## src/rtl/fetch_queue.sv

```systemverilog
// Instruction fetch front-end: sequential PC generation, one-cycle ROM reads,
// DEPTH-entry {pc, instr} prefetch FIFO. Optional same-cycle bypass: FETCH_QUEUE_BYPASS_EN.
module fetch_queue #(
  parameter int unsigned DEPTH    = 4,
  parameter int unsigned XLEN     = 64,
  parameter logic [XLEN-1:0] RESET_PC = '0
) (
  input  logic                     clk,
  input  logic                     rst,
  output logic                     imem_req,
  output logic [XLEN-1:0]          imem_addr,
  input  logic [31:0]              imem_rdata,
  input  logic                     redirect_valid,
  input  logic [XLEN-1:0]          redirect_pc,
  output logic                     out_valid,
  input  logic                     out_ready,
  output logic [XLEN-1:0]          out_pc,
  output logic [31:0]              out_instr,
  output logic [$clog2(DEPTH):0]   count
);

  localparam int unsigned AW = $clog2(DEPTH);
  localparam int unsigned CW = AW + 1;
  localparam int unsigned OW = CW + 1;

  logic [XLEN-1:0] fetch_pc;
  logic [XLEN-1:0] pend_pc;
  logic [XLEN-1:0] hold_pc;
  logic [31:0]     hold_instr;
  logic            inflight;
  logic [AW-1:0]   rd_ptr;
  logic [AW-1:0]   wr_ptr;
  logic [CW-1:0]   cnt;
  logic [XLEN-1:0] mem_pc    [DEPTH];
  logic [31:0]     mem_instr [DEPTH];

  logic          resp;
  logic          stored;
  logic          bypass_hit;
  logic          head_valid;
  logic          pop;
  logic          push;
  logic          fifo_pop;
  logic          issue;
  logic [OW-1:0] occupancy;

  // A response is only live when neither reset nor a redirect flushes it.
  assign resp   = inflight && !rst && !redirect_valid;
  assign stored = (cnt != '0);

`ifdef FETCH_QUEUE_BYPASS_EN
  assign bypass_hit = resp && !stored;
`else
  assign bypass_hit = 1'b0;
`endif

  assign head_valid = !rst && (stored || bypass_hit);
  assign pop        = head_valid && out_ready;
  assign push       = resp && !(bypass_hit && out_ready);
  assign fifo_pop   = pop && stored;

  // Slots already claimed (stored + in flight) minus what leaves this cycle.
  assign occupancy = OW'(cnt) + OW'(inflight) - OW'(pop);
  assign issue     = !rst && !redirect_valid && (occupancy < OW'(DEPTH));

  assign imem_req  = issue;
  assign imem_addr = fetch_pc;
  assign out_valid = head_valid;
  assign count     = cnt;

  always_comb begin
    out_pc    = hold_pc;
    out_instr = hold_instr;
    if (rst) begin
      out_pc    = '0;
      out_instr = '0;
    end else if (stored) begin
      out_pc    = mem_pc[rd_ptr];
      out_instr = mem_instr[rd_ptr];
    end else if (bypass_hit) begin
      out_pc    = pend_pc;
      out_instr = imem_rdata;
    end
  end

  always_ff @(posedge clk) begin
    if (rst) begin
      fetch_pc <= RESET_PC;
      pend_pc  <= '0;
      inflight <= 1'b0;
      rd_ptr   <= '0;
      wr_ptr   <= '0;
      cnt      <= '0;
    end else if (redirect_valid) begin
      fetch_pc <= redirect_pc & ~XLEN'(3);
      inflight <= 1'b0;
      rd_ptr   <= '0;
      wr_ptr   <= '0;
      cnt      <= '0;
    end else begin
      inflight <= issue;
      if (issue) begin
        fetch_pc <= fetch_pc + XLEN'(4);
        pend_pc  <= fetch_pc;
      end
      if (push)
        wr_ptr <= wr_ptr + AW'(1);
      if (fifo_pop)
        rd_ptr <= rd_ptr + AW'(1);
      cnt <= cnt + CW'(push) - CW'(fifo_pop);
    end
  end

  always_ff @(posedge clk) begin
    if (push) begin
      mem_pc[wr_ptr]    <= pend_pc;
      mem_instr[wr_ptr] <= imem_rdata;
    end
  end

  // Last presented head, shown again while the queue is empty.
  always_ff @(posedge clk) begin
    if (rst) begin
      hold_pc    <= '0;
      hold_instr <= '0;
    end else if (head_valid) begin
      hold_pc    <= out_pc;
      hold_instr <= out_instr;
    end
  end

endmodule

```

## config.mk

```make
export PLATFORM = asap7
export DESIGN_NAME = fetch_queue
export DESIGN_NICKNAME = d
export VERILOG_FILES = /design/src/rtl/fetch_queue.sv
export SDC_FILE = /design/constraint.sdc
export NUM_CORES = 1
export LEC_CHECK = 0
export ABC_AREA = 1
export BUFFER_PORTS_ARGS = -buffer_cell BUFx2_ASAP7_75t_R
export CAP_MARGIN = 25
export CELL_PAD_IN_SITES_DETAIL_PLACEMENT = 0
export CELL_PAD_IN_SITES_GLOBAL_PLACEMENT = 1
export CORE_ASPECT_RATIO = 0.6
export CORE_MARGIN = 1
export CORE_UTILIZATION = 52
export CORNER = TC
export DETAILED_ROUTE_END_ITERATION = 12
export PLACE_DENSITY_LB_ADDON = 0.25
export SLEW_MARGIN = 25
export SYNTH_ARGS = -nofsm -noshare
export SYNTH_HDL_FRONTEND = slang
export SYNTH_SLANG_ARGS = --single-unit
```

## constraint.sdc

```tcl
# times in ps, capacitances in fF
create_clock -name clk -period 530 [get_ports clk]
set_input_delay 0 -clock clk [delete_from_list [all_inputs] [get_ports clk]]
set_output_delay 0 -clock clk [all_outputs]
set_load 2 [all_outputs]
```

### After elaboration in Yosys (flattened, before gate mapping)

Memories as Yosys holds them, arrays and structs flattened. A register that Yosys moved wholly into a read port is not among the register bits.
Cells that the tools add are included.

| storage, ports and cells | value |
|---|---|
| flip-flop bits (word level) | 232 |
| bits in writable memories | 384 |
| input bits | 100 |
| word-level logic and storage cells | 45 |
| memories kept | 2 |

Memories:

| memory | words | width | read ports | clocked after memory_dff | write ports | line | source |
|---|---|---|---|---|---|---|---|
| mem_pc | 4 | 64 | 1 | 1 | 1 | 34 | `logic [XLEN-1:0] mem_pc [DEPTH];` |
| mem_instr | 4 | 32 | 1 | 1 | 1 | 35 | `logic [31:0] mem_instr [DEPTH];` |

| cells by class | value |
|---|---|
| $add $sub $neg | 7 |
| $lt $le $gt $ge | 1 |
| multiplexer cells | 12 |
| bitwise gates (word level) | 1 |
| reduce and logical (&&, ||, !) cells | 13 |

Operator list:

| operator | count |
|---|---|
| 64-bit two-way mux | 4 |
| 64-bit by 3-bit adder with 64-bit output, second input constant | 1 |
| 32-bit two-way mux | 2 |
| 2-bit two-way mux | 4 |
| 1-bit logical AND | 7 |
| 2-bit by 1-bit adder with 2-bit output, second input constant | 2 |
| 3-bit by 1-bit adder with 4-bit output | 1 |
| 4-bit by 3-bit < comparator with 1-bit output, second input constant | 1 |
| 4-bit by 1-bit subtractor with 4-bit output | 1 |
| 3-bit by 1-bit adder with 3-bit output | 1 |
| 3-bit nonzero test | 1 |
| 3-bit by 1-bit subtractor with 3-bit output | 1 |
| 1-bit logical NOT | 2 |
| 1-bit two-way mux | 2 |
| 2-bit AND reduction | 1 |
| 2-bit nonzero test | 1 |
| 2-bit OR reduction | 1 |
| 1-bit inverter | 1 |

### Longest topological paths before layout

Gate-level depths: netlist (run 1).

| logic depth | value |
|---|---|
| depth after elaboration | 8 |
| gate-level depth with buffers | 10 |

### Worst setup path before layout (run 1)

Ideal clock, no wire load.

| timing path | value |
|---|---|
| path type | reg2reg |
| start point | register cnt[1] (netlist: count[1]) |
| end point | register cnt[2] (netlist: count[2]) |
| library setup time | 20.6 ps |
| arrival | 295.2 ps |
| setup slack | 214.2 ps |
| cell stages (with the launch flop) | 9 |
| path buffers | 0 |
| period minus slack after synthesis | 315.8 ps |
| cells stage by stage | DFFHQNx1 NAND3x1 AND3x1 XOR2x2 NOR2x1 FAx1 XOR2x2 XOR2x2 NOR2x1 |

| on the way | value |
|---|---|
| cells in the longest elaborated chain, start to end | 5 |
| elaborated cells between the ends (all ways) | 6 |
| those cells by class | add/sub: 2; reduce/logical: 4 |

RTL lines:

| what | line | source |
|---|---|---|
| from (decl) | 33 | `logic [CW-1:0] cnt;` |
| from (signal assigned) | 110 | `cnt <= cnt + CW'(push) - CW'(fifo_pop);` |
| branches (longest 4 deep; another with 3-bit by 1-bit adder with 3-bit output) | -- |  |
| 3-bit by 1-bit subtractor with 3-bit output (*) | 110 |  |

Mark *: on every way between the ends.
A chain may end at the register's enable or synchronous reset.

### Worst setup path in the final report (run 1)

| timing path | value |
|---|---|
| start point | register cnt[1] (netlist: count[1]) |
| end point | output out_pc[22] |

| on the way | value |
|---|---|
| cells in the longest elaborated chain, start to end | 3 |

RTL lines:

| what | line | source |
|---|---|---|
| 3-bit nonzero test | 49 | `assign stored = (cnt != '0);` |
| 64-bit two-way mux | 77 | `end else if (stored) begin` |
| 64-bit two-way mux | 74 | `if (rst) begin` |
| to (decl) | 17 | `output logic [XLEN-1:0] out_pc,` |

Every way passes these cells.

==> results.yml, run 1 <==
run_status:
  status: "finished, final reports clean"
route:
  drc_errors: 0
  wl_m4_mm: 1.02
  via_per_inst: 7.63
  num_vias: 31689
  wl_m3_mm: 4.61
  wire_per_inst_um: 2.36
  wirelength_mm: 9.81
  first_pass_iters: 4
  final_antenna_net_count: 0
  drt_iter0_drc: 568
  m2Wirelength_mm: 3.87
layout:
  fill_cells: 3899
  nets: 4032
  finalInstanceArea_sq_um: 483
  diodes: 0
  drive_gt1_share_pct: 33.8
  synthToLayoutAreaGrowth_pct: 17.3
synthesis:
  syn_inst: 3237
  seq_area_frac_synth_pct: 42.9
  yosys.area.top_type_share_pct: 42.9
  synth_area_sq_um: 412
  synthTopCellsByCount: "DFFHQNx1, NOR2x1, AO21x1"
  synth-compound-area-share_pct: 28.7
  synth.most_common_cell: "DFFHQNx1"
  yosys.area_share.simple_pct: 20.4
  synth_top_flop_cell: "DFFHQNx1"
  synth_cell_type_count: 28
  ys_seq_elements: 606
  async_reset_ff_share_pct: 0
  synth_top_area_cell: "DFFHQNx1"
  yosysWarnings: 1
  synth_xor_area_share_pct: 0.312
  synthAdderAreaFrac_pct: 0.0496
  syn_area_per_cell_sq_um: 0.127
  synth_area_leaders: "DFFHQNx1, NOR2x1, OA21x2, AO21x1, NAND2x1"
  synth_comb_area_leader: "compound AO/OA/AOI/OAI gates"
sta:
  finalSetupViolations: 0
  setup_tns_ps: 0
  period_minus_slack_ps: 477
  fin_skew_ps: 12.7
  worst-slew-pin-transition_ps: 276
  rsz0062_at_grt: "false"
  hold_viol: 0
  slew_headroom_pct: 13.6
  hold-worst-slack_ps: 6.68
  fin_crit_sh_pct: 89.9
  clock.fmax_mhz: 2100
  worst_slack_ps: 53.4
  slew_violations: 0
setup_path:
  cp.required_ps: 530
  cp-end-kind: "output pin"
  path_class: "flop to output pin"
  worstReg2RegEnd: "imem_addr[23]"
  critical_path_peak_fanout: 60
  worstRegToRegCells: 8
  worst_ep_arrival_time_ps: 477
  startpoint_type: "flop"
  r2r-start: "count[1]"
  ff2ff_setup_slack_ps: 71
global_routing:
  grt_usage_pct: 12.7
  grt_pass1_vias: 29581
  grt_pass1_wl_mm: 15.1
  overflow: 0
  grt_max_degree: 189
power:
  power_density_mw_per_mm2: 6040
  worst_ir_drop_vdd_uv: 3560
  p_leak_nw: 466
  power_mw: 2.92
hold_path:
  worstHoldPathCells: 7
  hp-start: "redirect_pc[3]"
  min_delay_worst_endpoint: "imem_addr[3]"
  min-delay-path-class: "input pin to flop"
floorplan:
  initial_utilization_pct: 52.5
  rows: 80
  chipHeight_um: 23.8
  fp.dieW_um: 38.3
  core_sq_um: 784
  die-area_sq_um: 912
  io_pins: 265
clock_tree:
  insertion_delay_ps: 105
  cts_root_buffer: "BUFx8"
  cts-htree-levels: 1
  clock_path_buffers: 3
  cts_tree: "done"
  post_cts.repair.setup_buffers: 0
  cts_inserted_buffers: 30
  clkTransAtPathRegs_ps: 19
  clkSinkCount: 606
place:
  dp_hpwl_mm: 6.03
  dp_slack_ps: 118
  placed_cell_area_sq_um: 425
  io_buffers: 260
  gp_congestion: 0.610
run:
  maxCapViolCount: 0
cells by family (layout without fill, tap and decap cells):
kind of cell	count (synthesis)	count (layout)
AOI/OAI and AO/OA	1128	1128
and+or+nand+nor	937	937
DFF	606	606
buffers and inverters	556	1270
xor gates and xnor gates	8	8
adders and majority gates	1	1
other	1	2
critical path, stage by stage, from the launching register on:
cell,delay [ps]
DFFHQNx1,79
NAND3x1,76
NOR2x2,71
BUFx10,55
AO32x1,47
BUFx2,23
placed cells by master (no fill, tap or decap), types with 31 or more instances in the layout:
cell type	synthesis	final
BUFx2	207	853
DFFHQNx1	606	604
NOR2x1	510	509
AO21x1	370	370
OA21x2	342	342
INVx1	323	321
NAND2x1	273	273
AO32x1	168	168
OAI21x1	100	100
AOI21x1	81	81
OR3x1	68	68
AOI22x1	41	41
AND3x1	31	31
per-layer routing:
| layer | vias to the layer above | track usage (%) | part of all wire, % |
|---|---|---|---|
| M7 | - | 0 | 0 |
| M6 | 0 | 0 | 0 |
| M5 | 2 | 2.19 | 3.0 |
| M4 | 302 | 2.68 | 10 |
| M3 | 1896 | 25.6 | 47 |
| M2 | 17278 | 31.1 | 39 |
| M1 | 12211 | - | - |
what timing repair did:
| item | CTS | global route |
|---|---|---|
| gates resized for setup | 0 | 1 |
| endpoints found under the hold margin | 210 | 1 |
| hold buffers | 588 | 1 |
| setup endpoints to repair | 0 | 33 |
worst max-delay path by stage:
stage          startpoint             to  cells after the start
3_5_place_dp     count[1]    pend_pc[25]                      7
6_report         count[1]     out_pc[22]                      5
5_1_grt          count[1]     out_pc[25]                      5
4_1_cts          count[1]      out_pc[3]                      5
2_1_floorplan    count[1]       count[2]                      8
3_3_place_gp     count[1]  imem_addr[33]                      7
sequential cells by signal (all words and copies together) (netlist names), named ones only:
name,count
imem_addr,62
inflight,1
rd_ptr,2
wr_ptr,2
hold_instr,32
mem_instr,128
mem_pc,248
hold_pc,64
count,3
pend_pc,62
layout make-up:
type / instances / area (sq um) / share of cell area (%)
repair buffers: 893 / 69.3 / 14.3
multi-input cells: 2074 / 204 / 42.2
clock inverters: 4 / 0.583 / 0.121
inverters: 324 / 14.2 / 2.95
clock buffers: 49 / 12.6 / 2.62
well taps: 201 / 5.86 / 1.21
tie cells: 2 / 0.0875 / 0.0181
flip-flops and latches: 606 / 177 / 36.6
report_power, final:
part	total (mW)	internal, mW	switching, mW
Combinational	0.410	0.219	0.190
Sequential	1.54	1.47	0.0648
Clock	0.969	0.502	0.467
per-stage QoR:
step / utilization, % / instances
finish: 61.6 / 4153
global route: 61.6 / 4153
CTS: 61.4 / 4147
detailed placement: 54.2 / 3506
global placement: 54.2 / 3506
floorplan: - / 3238
Power figures use the tool's default switching activity.
==> run 2, diff against run 1 <==
Settings changed: ABC_AREA 1 to not set, RECOVER_POWER set to 50.
==> run 2 against run 1 <==
The run now ends with max-capacitance violations, max-slew violations unresolved. Non-clock buffer count is 38 lower. Wire length decreased by 4.0%. Die area down 0.62%. Critical endpoint is now out_pc[14]. Setup slack got worse by 38 ps. Largest power group unchanged.
==> results.yml, run 2 <==
power:
  power_mw: 3.34
  p_leak_nw: 430
  worst_ir_drop_vdd_uv: 3200
  power_density_mw_per_mm2: 7040
hold_path:
  min-delay-path-class: "input pin to flop"
setup_path:
  cp-end-kind: "output pin"
  cp.required_ps: 530
  worst_ep_arrival_time_ps: 514
  critPathBufInv: 3
  worstRegToRegCells: 6
  r2r-start: "wr_ptr[1]"
  path_cells: "INVx3 -> BUFx6f -> AO21x1 -> OA21x2 -> OAI22x1 -> BUFx2"
  startpoint_type: "flop"
  worstReg2RegEnd: "mem_instr[3][8]"
  crit_family: "buffers and inverters"
  max_stage_delay_ps: 113
  critical_path_peak_fanout: 47
  cp.depth: 6
  ff2ff_setup_slack_ps: 28
  slowest_stage: "DFFHQNx1"
  crit_end: "out_pc[14]"
  path_class: "flop to output pin"
sta:
  finalSetupViolations: 0
  hold-worst-slack_ps: 4.72
  fin_crit_sh_pct: 97.0
  setup_tns_ps: 0
  hold_viol: 0
  slew_headroom_pct: -23.8
  period_minus_slack_ps: 514
  worst-slew-pin-transition_ps: 396
  fin_skew_ps: 13.4
  clock.fmax_mhz: 1940
  rsz0062_at_grt: "false"
  worst_slack_ps: 15.7
  slew_violations: 97
synthesis:
  yosys.area.top_type_share_pct: 43.2
  synth_top_flop_cell: "DFFHQNx1"
  synth_area_leaders: "DFFHQNx1, OA21x2, NAND2x1, OAI22x1, AO21x1"
  ys_seq_elements: 606
  synthTopCellsByCount: "DFFHQNx1, OA21x2, NAND2x1"
  syn_inst: 3159
  seq_area_frac_synth_pct: 43.2
  synth.most_common_cell: "DFFHQNx1"
  async_reset_ff_share_pct: 0
  synth_top_area_cell: "DFFHQNx1"
  syn_area_per_cell_sq_um: 0.130
  yosysWarnings: 1
  synth_area_sq_um: 409
  synth_cell_type_count: 33
run_status:
  status: "finished, violations left"
  violations: "max-capacitance violations, max-slew violations"
global_routing:
  overflow: 0
  grt_usage_pct: 12.2
  grt_pass1_vias: 28987
  grt_max_degree: 125
  grt_pass1_wl_mm: 14.7
layout:
  diodes: 0
  largest_register: "mem_pc"
  synthToLayoutAreaGrowth_pct: 15.8
  final_common_cell: "BUFx2"
  top_regs: "mem_pc (248), mem_instr (128), hold_pc (64)"
  mostFrequentLayoutCells: "BUFx2, DFFHQNx1, OA21x2"
  drive_gt1_share_pct: 42.5
  nets: 3882
  fill_cells: 3883
  largest_register_ffs: 248
clock_tree:
  cts_tree: "done"
  cts_inserted_buffers: 30
  post_cts.repair.setup_buffers: 0
  cts-htree-levels: 1
  cts_root_buffer: "BUFx8"
  insertion_delay_ps: 107
  clock_path_buffers: 3
  clkSinkCount: 606
  clkTransAtPathRegs_ps: 21
route:
  top_layer: "M5"
  wl_m4_um: 887
  drc_errors: 0
  via_per_inst: 7.73
  num_vias: 30969
  final_antenna_net_count: 0
  first_pass_iters: 4
  m2Wirelength_mm: 3.74
  drt_iter0_drc: 725
  wirelength_mm: 9.42
  wire_per_inst_um: 2.35
  wl_m3_mm: 4.51
place:
  gp_congestion: 0.563
  dp_slack_ps: 119
  io_buffers: 260
  dp_hpwl_mm: 5.82
run:
  maxCapViolCount: 1
floorplan:
  core_sq_um: 781
  initial_utilization_pct: 52.3
  chipHeight_um: 23.7
  fp.dieW_um: 38.2
  die-area_sq_um: 907
  io_pins: 265
  rows: 80
==> run 2: layout make-up <==
| type | count | area [sq um] | area share [%] |
|---|---|---|---|
| multi-input combinational | 1960 | 199 | 41.9 |
| sequential | 606 | 177 | 37.3 |
| timing repair buffer | 855 | 65.1 | 13.7 |
| inverter | 326 | 14.4 | 3.03 |
| clock buffer | 44 | 12.1 | 2.56 |
| tap | 201 | 5.86 | 1.24 |
| clock inverter | 10 | 0.831 | 0.175 |
| tie | 2 | 0.0875 | 0.0185 |
==> run 2: how the worst min path moves through the flow <==
| stage | startpoint | to | slack, ps | cells after the start |
|---|---|---|---|---|
| floorplan | redirect_pc[25] | imem_addr[25] | 7 | 1 |
| global route | imem_rdata[3] | mem_instr[3][3] | 0.1 | 7 |
| global placement | redirect_pc[26] | imem_addr[26] | 24 | 2 |
| CTS | redirect_pc[27] | imem_addr[27] | 0.0003 | 7 |
| detailed placement | redirect_pc[25] | imem_addr[25] | 24 | 2 |
| finish | imem_rdata[3] | mem_instr[3][3] | 5 | 7 |
==> run 2: cells by family after synthesis <==
kind of cell,Yosys count,synth area share [%]
compound gates,1098,29.7
simple gates,856,18.6
flops,606,43.2
buf+inv,592,8.25
xor+xnor,5,0.196
fa+ha+maj,1,0.0499
other cells,1,0.0107
==> run 2: worst reg2reg max path: stages (launching register included) <==
cell and delay, ps:
DFFHQNx1 73, INVx1 109, AND2x2 90, BUFx2 112, NOR2x1 65, AO21x1 28, BUFx2 20
==> run 2: power by group <==
group          switching, mW  internal [mW]
combinational          0.317          0.406
sequential             0.102           1.55
clock                  0.475          0.490
==> run 2: per-stage QoR <==
stage          instances  util [%]  area (sq um)
6_report            4004      60.6           474
2_1_floorplan       3160         -           409
3_3_place_gp        3407      53.9           421
3_5_place_dp        3407      53.9           421
5_1_grt             4004      60.6           474
4_1_cts             3992      60.5           473
==> run 2: timing repair <==
action / 4_1_cts / 5_1_grt
hold endpoints to repair: 209 / 11
gates resized for setup: 0 / 0
hold buffers: 531 / 9
==> run 2: layer usage <==
| metal | vias to the layer above | track usage [%] |
|---|---|---|
| M1 | 11971 | - |
| M2 | 16835 | 29.7 |
| M3 | 1877 | 25.0 |
| M4 | 286 | 2.42 |
| M5 | 0 | 2.11 |
| M6 | 0 | 0 |
| M7 | - | 0 |
==> run 3, diff against run 2 <==
Settings changed: CORE_MARGIN 1 to 0.75, CORE_UTILIZATION 52 to 50.
==> run 3 against run 2 <==
Critical path type is now flop to flop. Global-route usage rose by 0.14 points. The flow now finishes without violations. Sequential power is essentially flat. Via count grew 1.4%. Cell area is 0.67% higher. Sequential share of layout area is 0.24 points lower. Highest routed layer unchanged. Maximum frequency increased by 0.13%. Clock-buffer cell count is 3 higher. Core utilization shrank 1.5 points. Wire length grew 2.4%.
==> results.yml, run 3 (synthesis results as in run 2) <==
global_routing:
  grt_pass1_vias: 29016
  grt_usage_pct: 12.3
  grt_max_degree: 102
  grt_pass1_wl_mm: 14.8
  overflow: 0
layout:
  synthToLayoutAreaGrowth_pct: 16.6
  fill_cells: 4066
  top_regs: "mem_pc (248), mem_instr (128), hold_pc (64)"
  drive_gt1_share_pct: 42.9
  final_common_cell: "BUFx2"
  multi_input_area_sq_um: 199
  nets: 3909
  diodes: 0
  mostFrequentLayoutCells: "BUFx2, DFFHQNx1, OA21x2"
  regArea_sq_um: 177
  largest_register: "mem_pc"
  largest_register_ffs: 248
sta:
  rsz0062_at_grt: "false"
  fin_skew_ps: 12.7
  period_minus_slack_ps: 514
  setup_tns_ps: 0
  worst-slew-pin-transition_ps: 291
  fin_crit_sh_pct: 96.9
  clock.fmax_mhz: 1950
  slew_violations: 0
  finalSetupViolations: 0
  slew_headroom_pct: 9.03
  hold_viol: 0
route:
  drt_iter0_drc: 690
  wirelength_mm: 9.64
  final_antenna_net_count: 0
  num_vias: 31417
  via_per_inst: 7.79
  wire_per_inst_um: 2.39
  drc_errors: 0
  first_pass_iters: 6
setup_path:
  critical_path_peak_fanout: 63
  cp-end-kind: "flop"
  worst_ep_arrival_time_ps: 600
  max_stage_delay_ps: 80
  critPathMostFrequentCell: "BUFx2"
  slowest_stage: "BUFx2"
  cp-startpoint: "count[1]"
  r2r-start: "count[1]"
  startpoint_type: "flop"
  path_cells: "AND2x2 -> AO31x2 -> AOI22x1 -> BUFx2 -> BUFx24 -> AO21x1 -> OA21x2 -> BUFx2 -> AO32x1 -> BUFx2"
  cp.required_ps: 616
  path_class: "flop to flop"
clock_tree:
  cts_inserted_buffers: 30
  post_cts.repair.setup_buffers: 0
  clkTransAtPathRegs_ps: 20
  clkSinkCount: 606
  cts_root_buffer: "BUFx8"
  insertion_delay_ps: 107
  cts_tree: "done"
  cts-htree-levels: 1
  clock_path_buffers: 3
place:
  dp_hpwl_mm: 6.08
  io_buffers: 260
  gp_congestion: 0.570
hold_path:
  hp-start: "imem_rdata[29]"
  min-delay-path-class: "input pin to flop"
run:
  maxCapViolCount: 0
floorplan:
  chipHeight_um: 23.7
  die-area_sq_um: 909
  fp.dieW_um: 38.4
  rows: 81
  initial_utilization_pct: 50.7
  core_sq_um: 807
  io_pins: 265
power:
  power_frac_seq_pct: 48.7
  pwr-share-clk_pct: 29.8
  netSwitchingPower_mw: 0.906
  p_leak_nw: 434
  intPower_mw: 2.48
  combPwrFrac_pct: 21.5
  worst_ir_drop_vdd_uv: 3940
  p_sw_share_pct: 26.8
  power_mw: 3.38
  power_density_mw_per_mm2: 7090
run_status:
  status: "finished, final reports clean"
run 3: timing repair:
item	CTS	global route
gates resized for setup	0	0
endpoints found under the hold margin	206	1
hold buffers	546	1
run 3: per-layer routing:
layer  part of all wire [%]  wire [um]  vias up  GRT usage [%]
M5                      2.6        251        0           1.86
M2                       40       3900    17170           30.6
M7                        0          0        -              0
M1                        -          -    12027              -
M4                      9.3        896      291           2.51
M6                        0          0        0              0
M3                       48       4590     1929           25.1
run 3: critical path, delay by kind of cell (launching register included):
family                 cells  cell delay (ps)
DFF                        1               77
buffers and inverters      4              182
and+or+nand+nor            1               36
AOI/OAI and AO/OA          5              131
run 3: per-stage QoR:
stage	hold slack, ps	cell area (sq um)	std cells	utilization (%)	setup slack (ps)
global route	0.326	477	4035	59.1	5.61
detailed placement	23.9	423	3428	52.4	132
finish	5.39	477	4035	59.1	16.4
global placement	23.8	422	3426	52.4	134
floorplan	6.63	409	3160	-	175
CTS	0.194	477	4030	59.1	29.0
run 3: final timing paths:
kind / slack (ps) / endpoint / cells past startpoint
max: 16 / imem_addr[43] / 10
min: 5 / mem_instr[3][29] / 7
max reg2reg: 16 / imem_addr[43] / 10
min reg2reg: 53 / mem_pc[3][9] / 1
run 3: cell type report:
class,instances,area share [%]
clock buffer,47,2.71
tap,203,1.24
sequential,606,37.1
inverter,326,3.01
clock inverter,9,0.226
timing repair buffer,882,14.1
multi-input combinational,1960,41.6
tie,2,0.0183
run 3: power by group through the flow:
stage               combinational [mW]  sequential, mW  clock (mW)
finish                           0.727            1.65        1.01
global placement                 0.635            1.70           0
CTS                              0.720            1.65        1.01
global route                     0.759            1.65        1.05
floorplan                        0.559            1.68           0
detailed placement               0.642            1.70           0
